===== src/rtl/bias_sched_pkg.sv =====
// Shared widths, state encoding and data types for the bias-add sequencer.
package bias_sched_pkg;

   localparam int SUM_W    = 34;
   localparam int RES_W    = SUM_W + 1;
   localparam int N_CH_MAX = 4;

   typedef enum logic [1:0] {IDLE, RUN, DRAIN} sched_state_t;

   typedef logic [SUM_W-1:0] sum_t;
   typedef logic [RES_W-1:0] res_t;

endpackage


===== src/rtl/bias_add_sched_add_bias.sv =====
// Four-channel bias adder: zero-extends the unsigned sum and adds the selected
// channel bias; the carry-out lands in the top result bit, no saturation.
module add_Bias
   import bias_sched_pkg::*;
#(
   parameter res_t BIAS0 = 35'h0AAAAAAAA,
   parameter res_t BIAS1 = 35'h0AAAAAAAA,
   parameter res_t BIAS2 = 35'h0AAAAAAAA,
   parameter res_t BIAS3 = 35'h0AAAAAAAA
) (
   input  logic [1:0] Bias_sel,
   input  sum_t       adder_res,
   output res_t       bias_sum
);

   res_t bias_val;

   always_comb begin
      bias_val = BIAS0;
      case (Bias_sel)
         2'd0: bias_val = BIAS0;
         2'd1: bias_val = BIAS1;
         2'd2: bias_val = BIAS2;
         2'd3: bias_val = BIAS3;
         default: bias_val = BIAS0;
      endcase
   end

   assign bias_sum = res_t'(adder_res) + bias_val;

endmodule


===== src/rtl/bias_add_sched.sv =====
// Frame sequencer around add_Bias: takes a round-robin channel stream of sums,
// biases each one and presents it through a single output register stage.
//
// state | meaning
// IDLE  | waiting for start; no sums accepted
// RUN   | accepting sums, one per cycle when the output stage can move
// DRAIN | last sum taken; waiting for its result to be handed off
module bias_add_sched
   import bias_sched_pkg::*;
#(
   parameter int N_CH  = 4,
   parameter int N_PIX = 16
) (
   input  logic       clk,
   input  logic       rst,
   input  logic       start,
   output logic       busy,
   output logic       done,
   input  logic       s_valid,
   output logic       s_ready,
   input  sum_t       s_data,
   output logic       m_valid,
   input  logic       m_ready,
   output res_t       m_data,
   output logic [1:0] m_ch,
   output logic       m_last
);

   localparam int               PIX_W    = (N_PIX > 1) ? $clog2(N_PIX) : 1;
   localparam logic [1:0]       CH_LAST  = 2'(N_CH - 1);
   localparam logic [PIX_W-1:0] PIX_LAST = PIX_W'(N_PIX - 1);

   sched_state_t     state_q, state_d;
   logic [1:0]       ch_cnt_q, ch_cnt_d;
   logic [PIX_W-1:0] pix_cnt_q, pix_cnt_d;
   logic             m_valid_q, m_valid_d;
   res_t             m_data_q, m_data_d;
   logic [1:0]       m_ch_q, m_ch_d;
   logic             m_last_q, m_last_d;
   logic             done_q, done_d;

   logic accept;
   logic last_sum;
   res_t biased;

   add_Bias u_add_bias (
      .Bias_sel  (ch_cnt_q),
      .adder_res (s_data),
      .bias_sum  (biased)
   );

   // The output register may reload in the same cycle it is drained.
   assign s_ready  = (state_q == RUN) && (!m_valid_q || m_ready);
   assign accept   = s_valid && s_ready;
   assign last_sum = (ch_cnt_q == CH_LAST) && (pix_cnt_q == PIX_LAST);

   always_comb begin
      state_d   = state_q;
      ch_cnt_d  = ch_cnt_q;
      pix_cnt_d = pix_cnt_q;
      m_valid_d = m_valid_q;
      m_data_d  = m_data_q;
      m_ch_d    = m_ch_q;
      m_last_d  = m_last_q;
      done_d    = 1'b0;

      case (state_q)
         IDLE: begin
            if (start) begin
               state_d   = RUN;
               ch_cnt_d  = '0;
               pix_cnt_d = '0;
            end
         end
         RUN: begin
            if (accept && last_sum) state_d = DRAIN;
         end
         DRAIN: begin
            if (m_valid_q && m_ready && m_last_q) begin
               state_d = IDLE;
               done_d  = 1'b1;
            end
         end
         default: state_d = IDLE;
      endcase

      if (accept) begin
         m_valid_d = 1'b1;
         m_data_d  = biased;
         m_ch_d    = ch_cnt_q;
         m_last_d  = last_sum;
         if (ch_cnt_q == CH_LAST) begin
            ch_cnt_d  = '0;
            pix_cnt_d = (pix_cnt_q == PIX_LAST) ? '0 : pix_cnt_q + 1'b1;
         end else begin
            ch_cnt_d  = ch_cnt_q + 2'd1;
         end
      end else if (m_ready) begin
         m_valid_d = 1'b0;
      end
   end

   always_ff @(posedge clk) begin
      if (rst) begin
         state_q   <= IDLE;
         ch_cnt_q  <= '0;
         pix_cnt_q <= '0;
         m_valid_q <= 1'b0;
         m_data_q  <= '0;
         m_ch_q    <= '0;
         m_last_q  <= 1'b0;
         done_q    <= 1'b0;
      end else begin
         state_q   <= state_d;
         ch_cnt_q  <= ch_cnt_d;
         pix_cnt_q <= pix_cnt_d;
         m_valid_q <= m_valid_d;
         m_data_q  <= m_data_d;
         m_ch_q    <= m_ch_d;
         m_last_q  <= m_last_d;
         done_q    <= done_d;
      end
   end

   assign busy    = (state_q == RUN) || (state_q == DRAIN);
   assign done    = done_q;
   assign m_valid = m_valid_q;
   assign m_data  = m_data_q;
   assign m_ch    = m_ch_q;
   assign m_last  = m_last_q;

endmodule


===== config.mk =====
export PLATFORM = asap7
export DESIGN_NAME = bias_add_sched
export DESIGN_NICKNAME = d
export VERILOG_FILES = /design/src/rtl/bias_sched_pkg.sv /design/src/rtl/bias_add_sched_add_bias.sv /design/src/rtl/bias_add_sched.sv
export SDC_FILE = /design/constraint.sdc
export NUM_CORES = 1
export LEC_CHECK = 0
export BUFFER_PORTS_ARGS = -buffer_cell BUFx4_ASAP7_75t_R
export CORE_MARGIN = 1
export CORE_UTILIZATION = 55
export CORNER = TC
export CTS_BUF_LIST = BUFx2_ASAP7_75t_R
export DETAILED_ROUTE_END_ITERATION = 10
export PLACE_DENSITY = 0.91
export SLEW_MARGIN = 20
export SYNTH_ARGS = -nofsm -noshare
export SYNTH_HDL_FRONTEND = slang
export SYNTH_HIERARCHICAL = 1
export SYNTH_MINIMUM_KEEP_SIZE = 0
export SYNTH_SLANG_ARGS = --single-unit

===== constraint.sdc =====
# times in ps, capacitances in fF
create_clock -name clk -period 640 [get_ports clk]
set_input_delay 32 -clock clk [delete_from_list [all_inputs] [get_ports clk]]
set_output_delay 32 -clock clk [all_outputs]
set_load 0.5 [all_outputs]

===== asap7_excerpts/config.mk =====
# From asap7/config.mk (excerpt)
# The design's config.mk overrides what is set with ?=.
export DONT_USE_CELLS          = *x1p*_ASAP7* *xp*_ASAP7*
export DONT_USE_CELLS          += SDF* ICG*
export IO_PLACER_H             ?= M4
export IO_PLACER_V             ?= M5
export PLACE_DENSITY ?= 0.60
export MIN_ROUTING_LAYER       ?= M2
export MIN_CLK_ROUTING_LAYER   ?= M4
export MAX_ROUTING_LAYER       ?= M7

===== asap7_excerpts/tech.lef =====
# From asap7/lef/asap7_tech_1x_201209.lef (excerpt)
LAYER M2
  TYPE ROUTING ;
  DIRECTION HORIZONTAL ;
  WIDTH 0.018 ;
  PITCH 0.045 0.036 ;
END M2
LAYER M3
  TYPE ROUTING ;
  DIRECTION VERTICAL ;
  PITCH 0.036 ;
  WIDTH 0.018 ;
END M3
LAYER M4
  TYPE ROUTING ;
  DIRECTION HORIZONTAL ;
  PITCH 0.048 ;
  WIDTH 0.024 ;
END M4
LAYER M5
  TYPE ROUTING ;
  DIRECTION VERTICAL ;
  PITCH 0.048 ;
  WIDTH 0.024 ;
END M5
LAYER M6
  TYPE ROUTING ;
  DIRECTION HORIZONTAL ;
  PITCH 0.064 ;
  WIDTH 0.032 ;
END M6
LAYER M7
  TYPE ROUTING ;
  DIRECTION VERTICAL ;
  PITCH 0.064 ;
  WIDTH 0.032 ;
  TYPE ROUTING ;
  DIRECTION VERTICAL ;
END M7
# From asap7/lef/asap7sc7p5t_28_R_1x_220121a.lef (excerpt)
SITE asap7sc7p5t
  CLASS CORE ;
  SIZE 0.054 BY 0.270 ;
END asap7sc7p5t

===== asap7_excerpts/setRC.tcl =====
# From asap7/setRC.tcl (excerpt)
# Resistance in kohm and capacitance in fF, per um of wire. Final timing uses extracted values instead.
set_layer_rc -layer M2 -resistance 4.62311E-02 -capacitance 1.84542E-01
set_layer_rc -layer M3 -resistance 3.63251E-02 -capacitance 1.53955E-01
set_layer_rc -layer M4 -resistance 2.03083E-02 -capacitance 1.89434E-01
set_layer_rc -layer M5 -resistance 1.93005E-02 -capacitance 1.71593E-01
set_layer_rc -layer M6 -resistance 1.18619E-02 -capacitance 1.76146E-01
set_layer_rc -layer M7 -resistance 1.25311E-02 -capacitance 1.47030E-01
set_wire_rc -signal -resistance 3.23151E-02 -capacitance 1.73323E-01
set_wire_rc -clock -resistance 5.13971E-02 -capacitance 1.44549E-01

===== asap7_excerpts/cells.lib =====
/* An excerpt, not the whole library; the values are those that the flow read. Cells: for some kinds
   of gate, the type with the most total area after synthesis of run 1. Some cells of the worst
   setup path after synthesis of run 1 are included. Delay tables are given for some arcs of that
   path. Where several tables fit an arc's edges, the slowest sets its delay; tables that set no
   delay on this path are left out. All files have the units and conditions of the first. Other
   cells, attributes and tables are omitted. */
/* asap7/lib/NLDM/asap7sc7p5t_AO_RVT_TT_nldm_211120.lib.gz */
library (asap7sc7p5t_AO_RVT_TT_nldm_211120) {
  delay_model : table_lookup;
  capacitive_load_unit (1,ff);
  leakage_power_unit : "1pW";
  time_unit : "1ps";
  voltage_unit : "1V";
  input_threshold_pct_fall : 50;
  input_threshold_pct_rise : 50;
  nom_temperature : 25;
  nom_voltage : 0.7;
  output_threshold_pct_fall : 50;
  output_threshold_pct_rise : 50;
  slew_lower_threshold_pct_fall : 10;
  slew_lower_threshold_pct_rise : 10;
  slew_upper_threshold_pct_fall : 90;
  slew_upper_threshold_pct_rise : 90;
  operating_conditions (PVT_0P7V_25C) {
    process : 1;
    temperature : 25;
    voltage : 0.7;
  }
  lu_table_template (delay_template_7x7_x1) {
    variable_1 : input_net_transition;
    variable_2 : total_output_net_capacitance;
  }
  cell (AO21x1_ASAP7_75t_R) {
    area : 0.08748;
    leakage_power () {
      value : 121.333;
    }
    pin (Y) {
      direction : output;
      function : "(A1 * A2) + (B)";
      max_capacitance : 46.08;
    }
    pin (A1) {
      direction : input;
      capacitance : 0.556025;
    }
    pin (A2) {
      direction : input;
      capacitance : 0.57002;
    }
    pin (B) {
      direction : input;
      capacitance : 0.570737;
    }
  }
  cell (AO221x2_ASAP7_75t_R) {
    area : 0.16038;
    pin (Y) {
      direction : output;
      function : "(A1 * A2) + (B1 * B2) + (C)";
      max_capacitance : 92.16;
      timing () {
        related_pin : "B2";
        timing_sense : positive_unate;
        timing_type : combinational;
        when : "(A1 * !A2 * B1 * !C)";
        cell_fall (delay_template_7x7_x1) {
          index_1 ("5, 10, 20, 40, 80, 160, 320");
          index_2 ("1.44, 2.88, 5.76, 11.52, 23.04, 46.08, 92.16");
          values ( \
            "34.0559, 38.2271, 44.8608, 55.8822, 75.6383, 113.47, 188.447", \
            "35.3223, 39.481, 46.1092, 57.1692, 76.9246, 114.756, 189.735", \
            "38.0671, 42.2351, 48.8747, 59.9385, 79.7053, 117.549, 192.516", \
            "44.2672, 48.423, 55.0303, 66.0543, 85.8249, 123.657, 198.634", \
            "54.6943, 58.9421, 65.6575, 76.8153, 96.5328, 134.469, 209.443", \
            "69.1386, 73.6496, 80.6285, 91.8607, 111.798, 149.868, 224.88", \
            "88.2979, 93.3634, 100.853, 112.578, 132.66, 170.662, 245.934" \
          );
        }
      }
    }
    pin (A1) {
      direction : input;
      capacitance : 0.47135;
    }
    pin (A2) {
      direction : input;
      capacitance : 0.437134;
    }
    pin (B1) {
      direction : input;
      capacitance : 0.517559;
    }
    pin (B2) {
      direction : input;
      capacitance : 0.484716;
    }
    pin (C) {
      direction : input;
      capacitance : 0.481283;
    }
  }
}
/* asap7/lib/NLDM/asap7sc7p5t_INVBUF_RVT_TT_nldm_220122.lib.gz */
library (asap7sc7p5t_INVBUF_RVT_TT_nldm_211120) {
  cell (INVx1_ASAP7_75t_R) {
    area : 0.04374;
    leakage_power () {
      value : 51.1588;
    }
    pin (Y) {
      direction : output;
      function : "!A";
      max_capacitance : 46.08;
    }
    pin (A) {
      direction : input;
      capacitance : 0.619928;
    }
  }
}
/* asap7/lib/NLDM/asap7sc7p5t_OA_RVT_TT_nldm_211120.lib.gz */
library (asap7sc7p5t_OA_RVT_TT_nldm_211120) {
  lu_table_template (delay_template_7x7_x1) {
    variable_1 : input_net_transition;
    variable_2 : total_output_net_capacitance;
  }
  cell (OA211x2_ASAP7_75t_R) {
    area : 0.11664;
    leakage_power () {
      value : 158.446;
    }
    pin (Y) {
      direction : output;
      function : "(A1 * B * C) + (A2 * B * C)";
      max_capacitance : 92.16;
      timing () {
        related_pin : "B";
        timing_sense : positive_unate;
        timing_type : combinational;
        when : "(A1 * !A2 * C)";
        cell_rise (delay_template_7x7_x1) {
          index_1 ("5, 10, 20, 40, 80, 160, 320");
          index_2 ("1.44, 2.88, 5.76, 11.52, 23.04, 46.08, 92.16");
          values ( \
            "26.8818, 31.0281, 37.9467, 50.1632, 73.3095, 118.95, 209.947", \
            "28.1596, 32.3016, 39.224, 51.4423, 74.5994, 120.24, 211.237", \
            "30.5514, 34.6914, 41.607, 53.8302, 76.9886, 122.632, 213.629", \
            "35.2752, 39.3389, 46.2939, 58.5393, 81.6918, 127.335, 218.341", \
            "41.9264, 46.1961, 53.2508, 65.6439, 88.9359, 134.556, 225.561", \
            "51.2386, 55.7007, 62.8966, 75.3575, 98.6888, 144.629, 235.633", \
            "61.6495, 66.6284, 74.2375, 86.9493, 110.284, 155.894, 247.075" \
          );
        }
      }
    }
    pin (A1) {
      direction : input;
      capacitance : 0.488092;
    }
    pin (A2) {
      direction : input;
      capacitance : 0.516908;
    }
    pin (B) {
      direction : input;
      capacitance : 0.393812;
    }
    pin (C) {
      direction : input;
      capacitance : 0.404454;
    }
  }
}
/* asap7/lib/NLDM/asap7sc7p5t_SEQ_RVT_TT_nldm_220123.lib */
library (asap7sc7p5t_SEQ_RVT_TT_nldm_220123) {
  cell (DFFHQNx1_ASAP7_75t_R) {
    area : 0.2916;
    leakage_power () {
      value : 229.737;
    }
    pin (QN) {
      direction : output;
      function : "IQN";
      max_capacitance : 46.08;
    }
    pin (CLK) {
      direction : input;
      capacitance : 0.474736;
    }
    pin (D) {
      direction : input;
      capacitance : 0.558822;
    }
    ff (IQN,IQNN) {
      clocked_on : "CLK";
      next_state : "!D";
    }
  }
}
/* asap7/lib/NLDM/asap7sc7p5t_SIMPLE_RVT_TT_nldm_211120.lib.gz */
library (asap7sc7p5t_SIMPLE_RVT_TT_nldm_211120) {
  lu_table_template (delay_template_7x7_x1) {
    variable_1 : input_net_transition;
    variable_2 : total_output_net_capacitance;
  }
  cell (OR2x2_ASAP7_75t_R) {
    area : 0.08748;
    leakage_power () {
      value : 150.186;
    }
    pin (Y) {
      direction : output;
      function : "(A) + (B)";
      max_capacitance : 92.16;
      timing () {
        related_pin : "A";
        timing_sense : positive_unate;
        timing_type : combinational;
        cell_rise (delay_template_7x7_x1) {
          index_1 ("5, 10, 20, 40, 80, 160, 320");
          index_2 ("1.44, 2.88, 5.76, 11.52, 23.04, 46.08, 92.16");
          values ( \
            "18.6901, 22.0981, 28.1946, 39.828, 62.7458, 108.406, 199.599", \
            "20.4722, 23.8963, 29.9956, 41.6585, 64.5177, 110.19, 201.386", \
            "23.8738, 27.2537, 33.3505, 44.9818, 67.9109, 113.58, 204.769", \
            "29.8404, 33.2585, 39.3659, 51.0192, 73.9424, 119.623, 210.833", \
            "38.0545, 41.5903, 47.7519, 59.4375, 82.4002, 128.119, 219.318", \
            "49.3226, 53.1537, 59.5114, 71.1667, 94.0914, 140.148, 231.045", \
            "64.564, 68.8534, 75.5982, 87.3846, 110.06, 155.715, 246.854" \
          );
        }
      }
    }
    pin (A) {
      direction : input;
      capacitance : 0.506717;
    }
    pin (B) {
      direction : input;
      capacitance : 0.520764;
    }
  }
}

======== After elaboration in Yosys (flattened, before gate mapping) ========
Cells that the tools add are included.
storage, ports and cells
  bits in latches ......................... 0
  flip-flop bits (word level) ............. 48
  ROM bits ................................ 0
  memories ................................ 0
  bits in writable memories ............... 0
cells by class
  multiply operators ...................... 0
  equality and inequality tests ........... 9
  muxes and demuxes ....................... 17
  div/mod/pow operators ................... 0
  $lt $le $gt $ge ......................... 0
  add/subtract/negate cells ............... 3
  reduce and logical (&&, ||, !) cells .... 18
  shifts and indexed selects .............. 0
  bitwise operators ....................... 1
operator list
  kind                                                    count
  adder 34 x 35 -> 35 bit                                 1
  two-way mux 35 bit                                      1
  two-way mux 4 bit                                       5
  two-way mux 2 bit                                       7
  equality test 2 bit (second input constant)             3
  logical AND 1 bit                                       6
  case mux 2 bit (3 select lines)                         1
  nonzero test 2 bit                                      3
  adder 4 x 1 -> 4 bit (second input constant)            1
  equality test 2 x 1 -> 1 bit (second input constant)    2
  equality test 4 bit (second input constant)             1
  zero test 2 bit                                         2
  inequality test 2 bit (second input constant)           2
  OR reduction 4 bit                                      1
  two-way mux 1 bit                                       3
  AND reduction 3 bit                                     1
  adder 2 x 1 -> 2 bit (second input constant)            1
  logical OR 1 bit                                        2
  inequality test 2 x 1 -> 1 bit (second input constant)  1
  AND reduction 2 bit                                     1
  OR reduction 2 bit                                      1
  zero test 1 bit                                         1
  inverter 1 bit                                          1

======== Depth between registers and ports, before layout ========
Gate-level depths: netlist of run 1.
  depth in word-level cells ............... 7
  depth in mapped cells ................... 8

======== Hierarchy ========
Netlist of run 1, hierarchy kept.
modules (own cells, without submodules)
  module          area an instance (um^2)  cells an instance  instances
  bias_add_sched  29.364                   227                1
  add_Bias        12.903                   122                1

======== Worst setup path after synthesis of run 1 ========
OpenSTA, ideal clock, no wires.
  path type ............................... input-to-reg
  start ................................... in s_data[3]
  end ..................................... reg m_data_q[28] (netlist: m_data[28])
  data required time ...................... 619.9 ps
  path buffers ............................ 0
  data arrival time ....................... 274.4 ps
  stages .................................. 8
  setup slack ............................. 345.4 ps
  cell sequence ........................... AO21x2 > AO211x2 > OA211x2 > AO21x2 > AO221x2 > XOR2x2 > OR2x2 > OA211x2
on the way
  longest elaborated chain between the ends .. 1
RTL lines
  element                  line                           source
  start: declaration       bias_add_sched.sv:21           input sum_t s_data,
  adder 34 x 35 -> 35 bit  bias_add_sched_add_bias.sv:29  assign bias_sum = res_t'(adder_res) + bias_val;
  net biased[28]           bias_add_sched.sv:44           res_t biased;
  end signal: assignment   bias_add_sched.sv:118          m_data_q <= m_data_d;
  end: declaration         bias_add_sched.sv:37           res_t m_data_q, m_data_d;
The timed path passes the listed nets, and every way through them passes these cells.
A chain may end at the register's enable or synchronous reset.

======== Worst setup path in the final report of run 1 ========
  start ................................... reg state_q[0]
  end ..................................... reg ch_cnt_q[0]
on the way
  longest elaborated chain between the ends .. 5
  elaborated cells between the ends (all ways) .. 8
  classes of those cells .................. eq/ne (1); mux (1); reduce/logical (6)
RTL lines
  element                               line                   source
  start: declaration                    bias_add_sched.sv:33   sched_state_t state_q, state_d;
  start signal: assignment              bias_add_sched.sv:114  state_q <= state_d;
  equality test 2 x 1 -> 1 bit          bias_add_sched.sv:53   assign s_ready = (state_q == RUN) && (!m_valid_q || m_ready);
  logical AND 1 bit                     bias_add_sched.sv:53
  logical AND 1 bit                     bias_add_sched.sv:54   assign accept = s_valid && s_ready;
  nonzero test 2 bit (no source line)   -
  AND reduction 2 bit (no source line)  -
  end signal: assignment                bias_add_sched.sv:115  ch_cnt_q <= ch_cnt_d;
  end: declaration                      bias_add_sched.sv:34   logic [1:0] ch_cnt_q, ch_cnt_d;
Parallel ways exist; a longest one is shown, timed or not.

======== The excerpt's cells in the synthesized netlist of run 1 ========
cells by type
  cell type                      count  area (um^2)
  DFFHQNx1                       48     13.997
  OA211x2                        39     4.549
  OR2x2                          40     3.499
  INVx1                          60     2.624
  AO21x1                         22     1.925
  AO221x2                        1      0.160
  types not in the excerpt (24)  139    15.513
  total                          349    42.267

======== Slew, load and delay along the worst setup path after synthesis of run 1 ========
OpenSTA, ideal clock, no wires.
start of the path
  path type ............................... input-to-reg
  arrival at the input port ............... 32.0 ps
arcs
  cell type  arc    edge in and out  slew at the input (ps)  output load (fF)  cell delay (ps)
  AO21x2     B->Y   fall->fall       0.0                     3.43              28.7
  AO211x2    A2->Y  fall->fall       18.0                    1.64              27.5
  OA211x2    B->Y   fall->fall       11.4                    2.15              39.3
  AO21x2     A1->Y  fall->fall       18.0                    1.98              29.6
  AO221x2    B2->Y  fall->fall       13.2                    2.76              40.0
  XOR2x2     B->Y   fall->rise       19.2                    0.50              35.0
  OR2x2      A->Y   rise->rise       8.8                     0.39              17.5
  OA211x2    B->Y   rise->rise       6.8                     0.56              24.8
end of the path
  data arrival time ....................... 274.4 ps
  data required time ...................... 619.9 ps
  setup slack ............................. 345.5 ps

==> flow_metrics.env, run 1 <==
export IMPL_outcome="finished clean"
export IMPL_cp_slowest_stage_delay_ps=77
export IMPL_hold_violations=0
export IMPL_grt_use_total_pct=9.267
export IMPL_portBuffers=80
export IMPL_final_nets=464
export IMPL_via_per_inst=6.643
export IMPL_powerDensity_nw_per_um2=3721
export IMPL_syn_inst=349
export IMPL_r2r_end="ch_cnt_q[0]$_SDFFE_PP0P_"
export IMPL_htreeDepth=2
export IMPL_ys_seq_area_share_pct=33.11
export IMPL_yosysUniqueCellTypes=30
export IMPL_yosysWarningCount=33
export IMPL_tns_ps=0
export IMPL_drv_slew=0
export IMPL_ir_drop_uv=1049
export IMPL_grt_max_degree=42
export IMPL_syn_area_sq_um=42.27
export IMPL_n_fill_cell=395
export IMPL_clock_latency_ps=58
export IMPL_hold_path_startpoint="rst"
export IMPL_startpoint="state_q[0]$_SDFFE_PP0P_"
export IMPL_max_freq_mhz=3545
export IMPL_diodes=0
export IMPL_seq_area_sq_um=14.00
export IMPL_overflow=0
export IMPL_worstRegToRegCells=5
export IMPL_cts_tree="done"
export IMPL_whs_path_depth=3
export IMPL_mostFrequentLayoutCells="BUFx4, INVx1, DFFHQNx1, OR2x2, OA211x2"
export IMPL_synth_seq_cells=48
export IMPL_cts_buffer_depth=2
export IMPL_cts_buffers=5
export IMPL_core_area_sq_um=75.12
export IMPL_drc=0
export IMPL_period_share_pct=44.08
export IMPL_dp_hpwl_microns=668.7
export IMPL_dieWidth_microns=10.77
export IMPL_multi_input_comb_area_sq_um=24.36
export IMPL_die_height_microns=10.77
export IMPL_hold_end="pix_cnt_q[1]$_SDFF_PP0_"
export IMPL_rsz0062_at_grt="false"
export IMPL_dieArea_sq_um=115.9
export IMPL_grt_pass1_wl_microns=1387
export IMPL_leakage_nw=49.46
export IMPL_crit_fanout=17
export IMPL_slowest_stage="AND4x1"
export IMPL_firstDrtPassIters=4
export IMPL_drive_gt1_share_pct=52.35
export IMPL_start_util_pct=56.27
export IMPL_min_path_type="input port to flop"
export IMPL_worst_pin_slew_ps=217.8
export IMPL_ioPinCount=81
export IMPL_vias=3255
export IMPL_relSlewSlack_pct=31.94
export IMPL_syn_nets=388
export IMPL_setup_viol_count_final=0
export IMPL_syn_avg_cell_area_sq_um=0.1211
export IMPL_dpl_worst_slack_ps=309.7
export IMPL_cts_sinks=48
export IMPL_crit_chain="INVx1 > AND4x1 > BUFx6f > AND2x2 > AO22x1"
export IMPL_period_needed_ps=282.1
export IMPL_cap_violations=0
export IMPL_cts_root_buf="BUFx2"
export IMPL_drt_initial_drc_count=72
export IMPL_ant_nets=0
export IMPL_worst_setup_path_end_kind="flop"
export IMPL_drt_total_wl_microns=845
export IMPL_grt_pass1_vias=3175
export IMPL_cts_setup_buffers=0
export IMPL_syn_to_final_growth_pct=23.73
export IMPL_r2r_start="state_q[0]$_SDFFE_PP0P_"
export IMPL_layout_commonest_cell="BUFx4"
export IMPL_clk_pin_slew_worst_paths_ps=46
export IMPL_skew_ps=5.255
export IMPL_worst_slack_ps=357.9
export IMPL_num_rows=32
export IMPL_critPathRequiredTime_ps=690
export IMPL_wire_per_inst_microns=1.724
export IMPL_r2r_slack_ps=358
export IMPL_gp_congestion=0.5124
export IMPL_arrival_ps=332
export IMPL_path_class="flop to flop"
export IMPL_startpoint_type="flop"
-- where the power goes --
part / internal (W) / switching (W)
Sequential: 0.0000946 / 0.00000189
Clock: 0.0000106 / 0.0000314
Combinational: 0.0000334 / 0.0000226
Total: 0.000139 / 0.0000559
-- critical path: cells and delay by family, from the launching register on --
family                 cells  cell delay (ps)
AND/OR/NAND/NOR            2              102
AO/OA/AOI/OAI              1               23
flip-flops                 1               74
buffers and inverters      2               71
-- metrics by stage --
step                util, %  std cells  hold WS, ps  power (W)  instance area, sq um
global placement      68.03        479        59.37  0.0001556                 51.10
floorplan                 -        349        51.31  0.0001356                 42.27
detailed placement    68.42        481        59.05  0.0001566                 51.39
global route          69.62        490        2.369  0.0002004                 52.30
CTS                   69.62        490        5.061  0.0001955                 52.30
finish                69.62        490        6.041  0.0001946                 52.30
-- repair_timing --
item / CTS / global route
gates resized for setup: 0 / 0
hold buffers: 1 / 0
endpoints found under the hold margin: 7 / 0
-- worst max path at each step --
stage / endpoint
after floorplan: m_data[28]$_SDFFE_PP0P_
after global routing: ch_cnt_q[0]$_SDFFE_PP0P_
after CTS: ch_cnt_q[0]$_SDFFE_PP0P_
final: ch_cnt_q[0]$_SDFFE_PP0P_
after global placement: m_data[28]$_SDFFE_PP0P_
after detailed placement: m_data[28]$_SDFFE_PP0P_
-- cells in the mapped netlist (all sizes together) --
master	count	area, sq um
INV	60	2.624
DFFHQN	48	14.00
OR2	40	3.499
OA211	39	4.549
AO21	26	2.333
AND2	15	1.312
BUF	15	1.283
AND4	14	1.429
XOR2	12	1.925
XNOR2	11	1.793
OA21	10	1.021
NOR2	8	0.6998
OAI21	8	0.9331
AOI21	7	0.8165
NAND2	7	0.6124
OR3	7	0.6124
AND3	5	0.4374
AND5	5	0.5832
AO221	4	0.5978
AOI211	2	0.3499
OR5	2	0.2333
AO211	1	0.2333
AO22	1	0.1312
NOR3	1	0.1604
OR4	1	0.1021
-- final cells by class --
| cell class | count | area share, % |
|---|---|---|
| Clock buffer | 5 | 0.6970 |
| Sequential cell | 48 | 26.76 |
| Tap cell | 64 | 3.568 |
| Clock inverter | 3 | 0.8921 |
| Multi-Input combinational cell | 226 | 46.58 |
| Inverter | 60 | 5.018 |
| Timing Repair Buffer | 84 | 16.48 |
-- registers in the layout (all words and copies together) (netlist names) --
signal	count
m_last	1
state_q	2
pix_cnt_q	4
m_ch	2
done	1
m_valid	1
ch_cnt_q	2
m_data	35
-- layer usage --
metal / routed length [microns] / track usage [%] / part of all wire [%] / vias to the layer above
M7: 0 / 0 / 0 / -
M6: 0 / 0 / 0 / 0
M5: 42 / 3.056 / 5.0 / 0
M4: 81 / 3.479 / 9.6 / 46
M3: 411 / 18.84 / 49 / 184
M2: 309 / 19.80 / 37 / 1691
M1: - / - / - / 1334
-- cell families (layout without fill, tap and decap cells) --
logic type             Yosys count  after routing  share of synthesized area (%)
AO/OA/AOI/OAI                   98             98                          25.94
AND/OR/NAND/NOR                105            105                          22.90
XOR/XNOR                        23             23                          8.796
buffers and inverters           75            152                          9.245
flip-flops                      48             48                          33.11
Note: power is estimated with default switching activity, not from simulation.
==> run 2: changes to the inputs <==
Settings changed: ABC_AREA set to 1, CORE_UTILIZATION 55 to 53, PLACE_DENSITY 0.91 to 0.9.
Clock period 640 ps to 237 ps, I/O delays scaled along.
==> run 2 against run 1 <==
Net effect: maximum frequency rose by 25%; clock-buffer cell count rose by 1; synthesized area up 30%; core utilization shrank 1.9 points; die area grew 28%; cell count grew 34%; clock power rose by 140%; final area up 31%; largest power group unchanged.
==> flow_metrics.env, run 2 <==
export IMPL_hold_path_startpoint="s_data[19]"
export IMPL_vias=3995
export IMPL_r2r_end="m_data[7]$_SDFFE_PP0P_"
export IMPL_ir_drop_uv=3995
export IMPL_relSlewSlack_pct=70.96
export IMPL_drive_gt1_share_pct=37.26
export IMPL_grt_use_total_pct=8.569
export IMPL_synth_top_area_share_pct=25.44
export IMPL_hold_end="m_data[19]$_SDFFE_PP0P_"
export IMPL_syn_inst=460
export IMPL_synth_area_leaders="DFFHQNx1, AOI21x1, OAI21x1"
export IMPL_fin_hold_ws_ps=5.562
export IMPL_yosysWarningCount=33
export IMPL_mostFrequentLayoutCells="INVx1, BUFx4, AOI21x1, OAI21x1, DFFHQNx1"
export IMPL_grt_pass1_vias=4055
export IMPL_grt_pass1_wl_microns=1715
export IMPL_diodes=0
export IMPL_cts_sinks=48
export IMPL_clk_pin_slew_worst_paths_ps=40
export IMPL_period_needed_ps=226.1
export IMPL_portBuffers=80
export IMPL_grt_max_degree=31
export IMPL_yosysUniqueCellTypes=27
export IMPL_worst_pin_slew_ps=92.94
export IMPL_syn_to_final_growth_pct=24.91
export IMPL_gp_congestion=0.5240
export IMPL_cts_root_buf="BUFx2"
export IMPL_r2r_slack_ps=11
export IMPL_ys_seq_area_share_pct=25.44
export IMPL_cap_violations=0
export IMPL_synth_most_common_cell="INVx1"
export IMPL_worst_setup_path_end_kind="flop"
export IMPL_drv_slew=0
export IMPL_die_height_microns=12.19
export IMPL_final_nets=624
export IMPL_syn_nets=499
export IMPL_powerDensity_nw_per_um2=8412
export IMPL_firstDrtPassIters=3
export IMPL_drt_total_wl_microns=999
export IMPL_hold_violations=0
export IMPL_syn_avg_cell_area_sq_um=0.1196
export IMPL_worst_slack_ps=10.93
export IMPL_cts_tree="done"
export IMPL_drt_initial_drc_count=33
export IMPL_drc=0
export IMPL_arrival_ps=267
export IMPL_max_freq_mhz=4423
export IMPL_dieArea_sq_um=148.5
export IMPL_r2r_start="state_q[1]$_SDFFE_PP0P_"
export IMPL_cts_buffers=5
export IMPL_dpl_worst_slack_ps=-10.63
export IMPL_leakage_nw=59.39
export IMPL_synth_area_leader_cell="DFFHQNx1"
export IMPL_ant_nets=0
export IMPL_crit_fanout=30
export IMPL_outcome="finished clean"
export IMPL_period_share_pct=95.39
export IMPL_core_area_sq_um=101.4
export IMPL_dp_hpwl_microns=882.6
export IMPL_num_rows=37
export IMPL_cts_buffer_depth=2
export IMPL_startpoint_type="flop"
export IMPL_path_class="flop to flop"
export IMPL_setup_viol_count_final=0
export IMPL_dieWidth_microns=12.19
export IMPL_synth_flop_cell="DFFHQNx1"
export IMPL_via_per_inst=6.062
export IMPL_min_path_type="input port to flop"
export IMPL_largest_reg_flops=35
export IMPL_ioPinCount=81
export IMPL_syn_area_sq_um=55.01
export IMPL_clock_latency_ps=57
export IMPL_whs_path_depth=5
export IMPL_worstRegToRegCells=6
export IMPL_synth_seq_cells=48
export IMPL_start_util_pct=54.24
export IMPL_yosys_top_cells_count="INVx1, AOI21x1, OAI21x1, DFFHQNx1, NAND2x1"
export IMPL_overflow=0
export IMPL_layout_commonest_cell="INVx1"
export IMPL_htreeDepth=2
export IMPL_critPathRequiredTime_ps=278
export IMPL_skew_ps=5.453
export IMPL_synthArstFlopShare_pct=0
export IMPL_wire_per_inst_microns=1.516
-- run 2: power breakdown --
group / switching [W] / internal (W)
Clock: 0.0000734 / 0.0000269
Combinational: 0.000110 / 0.000100
Sequential: 0.0000107 / 0.000257
-- run 2: layout make-up --
class                           instances  area, sq um
Clock buffer                            6       0.4374
Clock inverter                          1      0.05832
Fill cell                             502        32.70
Inverter                               97        4.520
Multi-Input combinational cell        296        34.19
Sequential cell                        48        14.00
Tap cell                               74        2.158
Timing Repair Buffer                  137        13.36
-- run 2: cell families after synthesis --
group,Yosys count,share of synthesized area [%]
simple gates,134,25.97
flops,48,25.44
xor+xnor,23,6.838
buf+inv,116,12.40
compound gates,139,29.34
-- run 2: worst max-delay path: stages, from the launching register on --
cell and delay [ps]:
DFFHQNx1 75, INVx2 18, NOR2x2 17, NAND3x2 26
BUFx12f 30, OAI21x1 17, AOI21x1 18
-- run 2: worst max path at each step --
stage	startpoint	to	cells past startpoint
after floorplan	state_q[0]$_SDFFE_PP0P_	pix_cnt_q[2]$_SDFF_PP0_	6
after global placement	s_data[1]	m_data[31]$_SDFFE_PP0P_	10
after detailed placement	s_data[1]	m_data[23]$_SDFFE_PP0P_	10
after CTS	state_q[1]$_SDFFE_PP0P_	busy	4
after global routing	state_q[1]$_SDFFE_PP0P_	m_data[30]$_SDFFE_PP0P_	6
final	state_q[1]$_SDFFE_PP0P_	m_data[7]$_SDFFE_PP0P_	6
-- run 2: per-layer routing --
layer | global-route usage (%) | wire length, microns | up-vias
M1 | - | - | 1665
M2 | 16.98 | 339 | 2106
M4 | 2.272 | 68 | 56
M7 | 0 | 0 | -
M6 | 0 | 0 | 0
M5 | 2.875 | 45 | 0
M3 | 19.23 | 546 | 168
-- run 2: what timing repair did --
| item | 4_1_cts | 5_1_grt |
|---|---|---|
| resized for setup | 0 | 3 |
| endpoints found under the hold margin | 14 | 2 |
| setup buffers | 0 | 3 |
| setup endpoints to repair | 0 | 36 |
| hold buffers | 9 | 2 |
-- run 2: metrics by stage --
step / instances / total power [W] / utilization [%] / setup TNS [ps] / cell area (sq um)
floorplan: 460 / 0.0004148 / - / 0 / 55.01
global placement: 638 / 0.0004812 / 66.09 / -32.20 / 67.02
detailed placement: 638 / 0.0004846 / 66.09 / -86.00 / 67.02
CTS: 654 / 0.0005772 / 67.22 / 0 / 68.18
global route: 659 / 0.0005972 / 67.75 / -0.1195 / 68.72
finish: 659 / 0.0005780 / 67.75 / 0 / 68.72
==> run 3: changes to the inputs <==
Settings changed: CORE_MARGIN 1 to 2, CORE_UTILIZATION 53 to 55, PLACE_DENSITY 0.9 to 0.89.
Clock period 237 ps to 245 ps, I/O delays scaled along.
==> run 3 against run 2 <==
Net effect: core utilization rose by 1.1 points; via count shrank 3.8%; cell count decreased by 3.8%; sequential cell count unchanged; maximum frequency shrank 6.4%; combinational power shrank 8%; wire length is 2.8% higher; clock-buffer cell count down 1.
==> flow_metrics.env, run 3 (synthesis gave the netlist of run 2 again) <==
export IMPL_cp_slowest_stage_delay_ps=78
export IMPL_cap_violations=0
export IMPL_grt_pass1_vias=3780
export IMPL_post_route_util_pct=68.83
export IMPL_arrival_ps=283
export IMPL_fin_hold_ws_ps=2.905
export IMPL_syn_to_final_growth_pct=20.83
export IMPL_leakage_nw=56.10
export IMPL_setup_viol_count_final=0
export IMPL_crit_chain="INVx2 > NOR2x2 > NAND3x2 > BUFx10 > NOR2x2 > NAND2x1 > AOI21x1"
export IMPL_powerDensity_nw_per_um2=8222
export IMPL_gp_congestion=0.5592
export IMPL_rsz0062_at_grt="true"
export IMPL_ir_drop_uv=3547
export IMPL_outcome="finished clean"
export IMPL_ioPinCount=81
export IMPL_start_util_pct=56.96
export IMPL_cts_buffers=5
export IMPL_cts_root_buf="BUFx2"
export IMPL_overflow=0
export IMPL_cts_buffer_depth=2
export IMPL_min_path_type="input port to flop"
export IMPL_portBuffers=80
export IMPL_layout_cells_non_filler=634
export IMPL_dp_cells=618
export IMPL_drc=0
export IMPL_drt_total_wl_microns=1027
export IMPL_cts_sinks=48
export IMPL_worst_pin_slew_ps=106.7
export IMPL_drive_gt1_share_pct=34.70
export IMPL_firstDrtPassIters=2
export IMPL_dieArea_sq_um=196.0
export IMPL_cts_tree="done"
export IMPL_final_nets=601
export IMPL_drv_slew=0
export IMPL_core_area_sq_um=96.58
export IMPL_max_freq_mhz=4139
export IMPL_vias=3844
export IMPL_relSlewSlack_pct=66.65
export IMPL_via_per_inst=6.063
export IMPL_clk_pin_slew_worst_paths_ps=41
export IMPL_period_share_pct=98.61
export IMPL_crit_fanout=34
export IMPL_worst_setup_path_end_kind="flop"
export IMPL_cp_common_cell="NOR2x2"
export IMPL_grt_pass1_wl_microns=1738
export IMPL_num_rows=36
export IMPL_post_cts_resized=0
export IMPL_ant_nets=0
export IMPL_startpoint_type="flop"
export IMPL_dieWidth_microns=14
export IMPL_hold_violations=0
export IMPL_dp_hpwl_microns=924.1
export IMPL_period_needed_ps=241.6
export IMPL_critical_path_top_delay_family="flip-flops"
export IMPL_crit_buf_inv=2
export IMPL_slowest_stage="DFFHQNx1"
export IMPL_largest_reg_flops=35
export IMPL_die_height_microns=14
export IMPL_diodes=0
export IMPL_path_class="flop to flop"
export IMPL_cts_setup_buffers=0
export IMPL_drt_initial_drc_count=54
export IMPL_grt_use_total_pct=6.577
export IMPL_mostFrequentLayoutCells="INVx1, BUFx4, AOI21x1, OAI21x1, DFFHQNx1"
export IMPL_skew_ps=5.482
export IMPL_htreeDepth=2
export IMPL_grt_max_degree=35
export IMPL_clock_latency_ps=56
export IMPL_critPathRequiredTime_ps=287
export IMPL_wire_per_inst_microns=1.620
==> run 3: cell count changes in the layout (fill, tap and decap cells not counted), sizes merged <==
| cell | before | now |
|---|---|---|
| BUF | 143 | 119 |
| INV | 98 | 99 |
==> run 3: stage by stage <==
| step | power (W) | setup slack (ps) | setup TNS (ps) | instance area, sq um |
|---|---|---|---|---|
| after floorplan | 0.0004012 | 32.32 | 0 | 55.01 |
| after global placement | 0.0004594 | 0.3842 | 0 | 65.33 |
| after detailed placement | 0.0004622 | -3.778 | -6.686 | 65.33 |
| after CTS | 0.0005497 | 8.644 | 0 | 66.47 |
| after global routing | 0.0005650 | -3.937 | -26.55 | 66.47 |
| final | 0.0005465 | 3.408 | 0 | 66.47 |
==> run 3: routing by layer <==
metal | GRT usage (%) | vias up | part of all wire (%) | wire [microns]
M2 | 13.81 | 2010 | 36 | 372
M4 | 1.730 | 52 | 7.0 | 72
M7 | 0 | - | 0 | 0
M3 | 14.24 | 166 | 52 | 537
M1 | - | 1616 | - | -
M6 | 0 | 0 | 0 | 0
M5 | 1.936 | 0 | 4.3 | 44
==> run 3: what timing repair did <==
action                                  CTS  global route
hold endpoints to repair                 14             0
hold buffers                              9             0
endpoints found under the setup margin    0            15
==> run 3: path summary, 6_finish.rpt <==
kind	endpoint	from	slack [ps]	cells after the start
worst max-delay path	pix_cnt_q[2]$_SDFF_PP0_	state_q[1]$_SDFFE_PP0P_	3	7
worst min register to register	m_data[1]$_SDFFE_PP0P_	m_data[1]$_SDFFE_PP0P_	51	1
worst min-delay path	m_data[1]$_SDFFE_PP0P_	s_data[1]	3	5
worst max register to register	pix_cnt_q[2]$_SDFF_PP0_	state_q[1]$_SDFFE_PP0P_	3	7
==> run 3: area by class of cell <==
class	count	area, sq um
Clock buffer	5	0.3645
Fill cell	529	30.11
Tap cell	72	2.100
Inverter	97	4.520
Multi-Input combinational cell	296	34.19
Clock inverter	2	0.1166
Timing Repair Buffer	114	11.18
Sequential cell	48	14.00
==> run 3: where the power goes <==
part	switching, W	total, W	internal (W)
combinational	0.000104	0.000193	0.0000893
sequential	0.0000105	0.000259	0.000248
clock	0.0000713	0.0000945	0.0000232
total	0.000185	0.000547	0.000361
==> run 3: worst register-to-register path, stage delays in order (launching register included) <==
cell and delay, ps:
DFFHQNx1 78, INVx2 17, NOR2x2 19, NAND3x2 17
BUFx10 34, NOR2x2 34, NAND2x1 14, AOI21x1 13
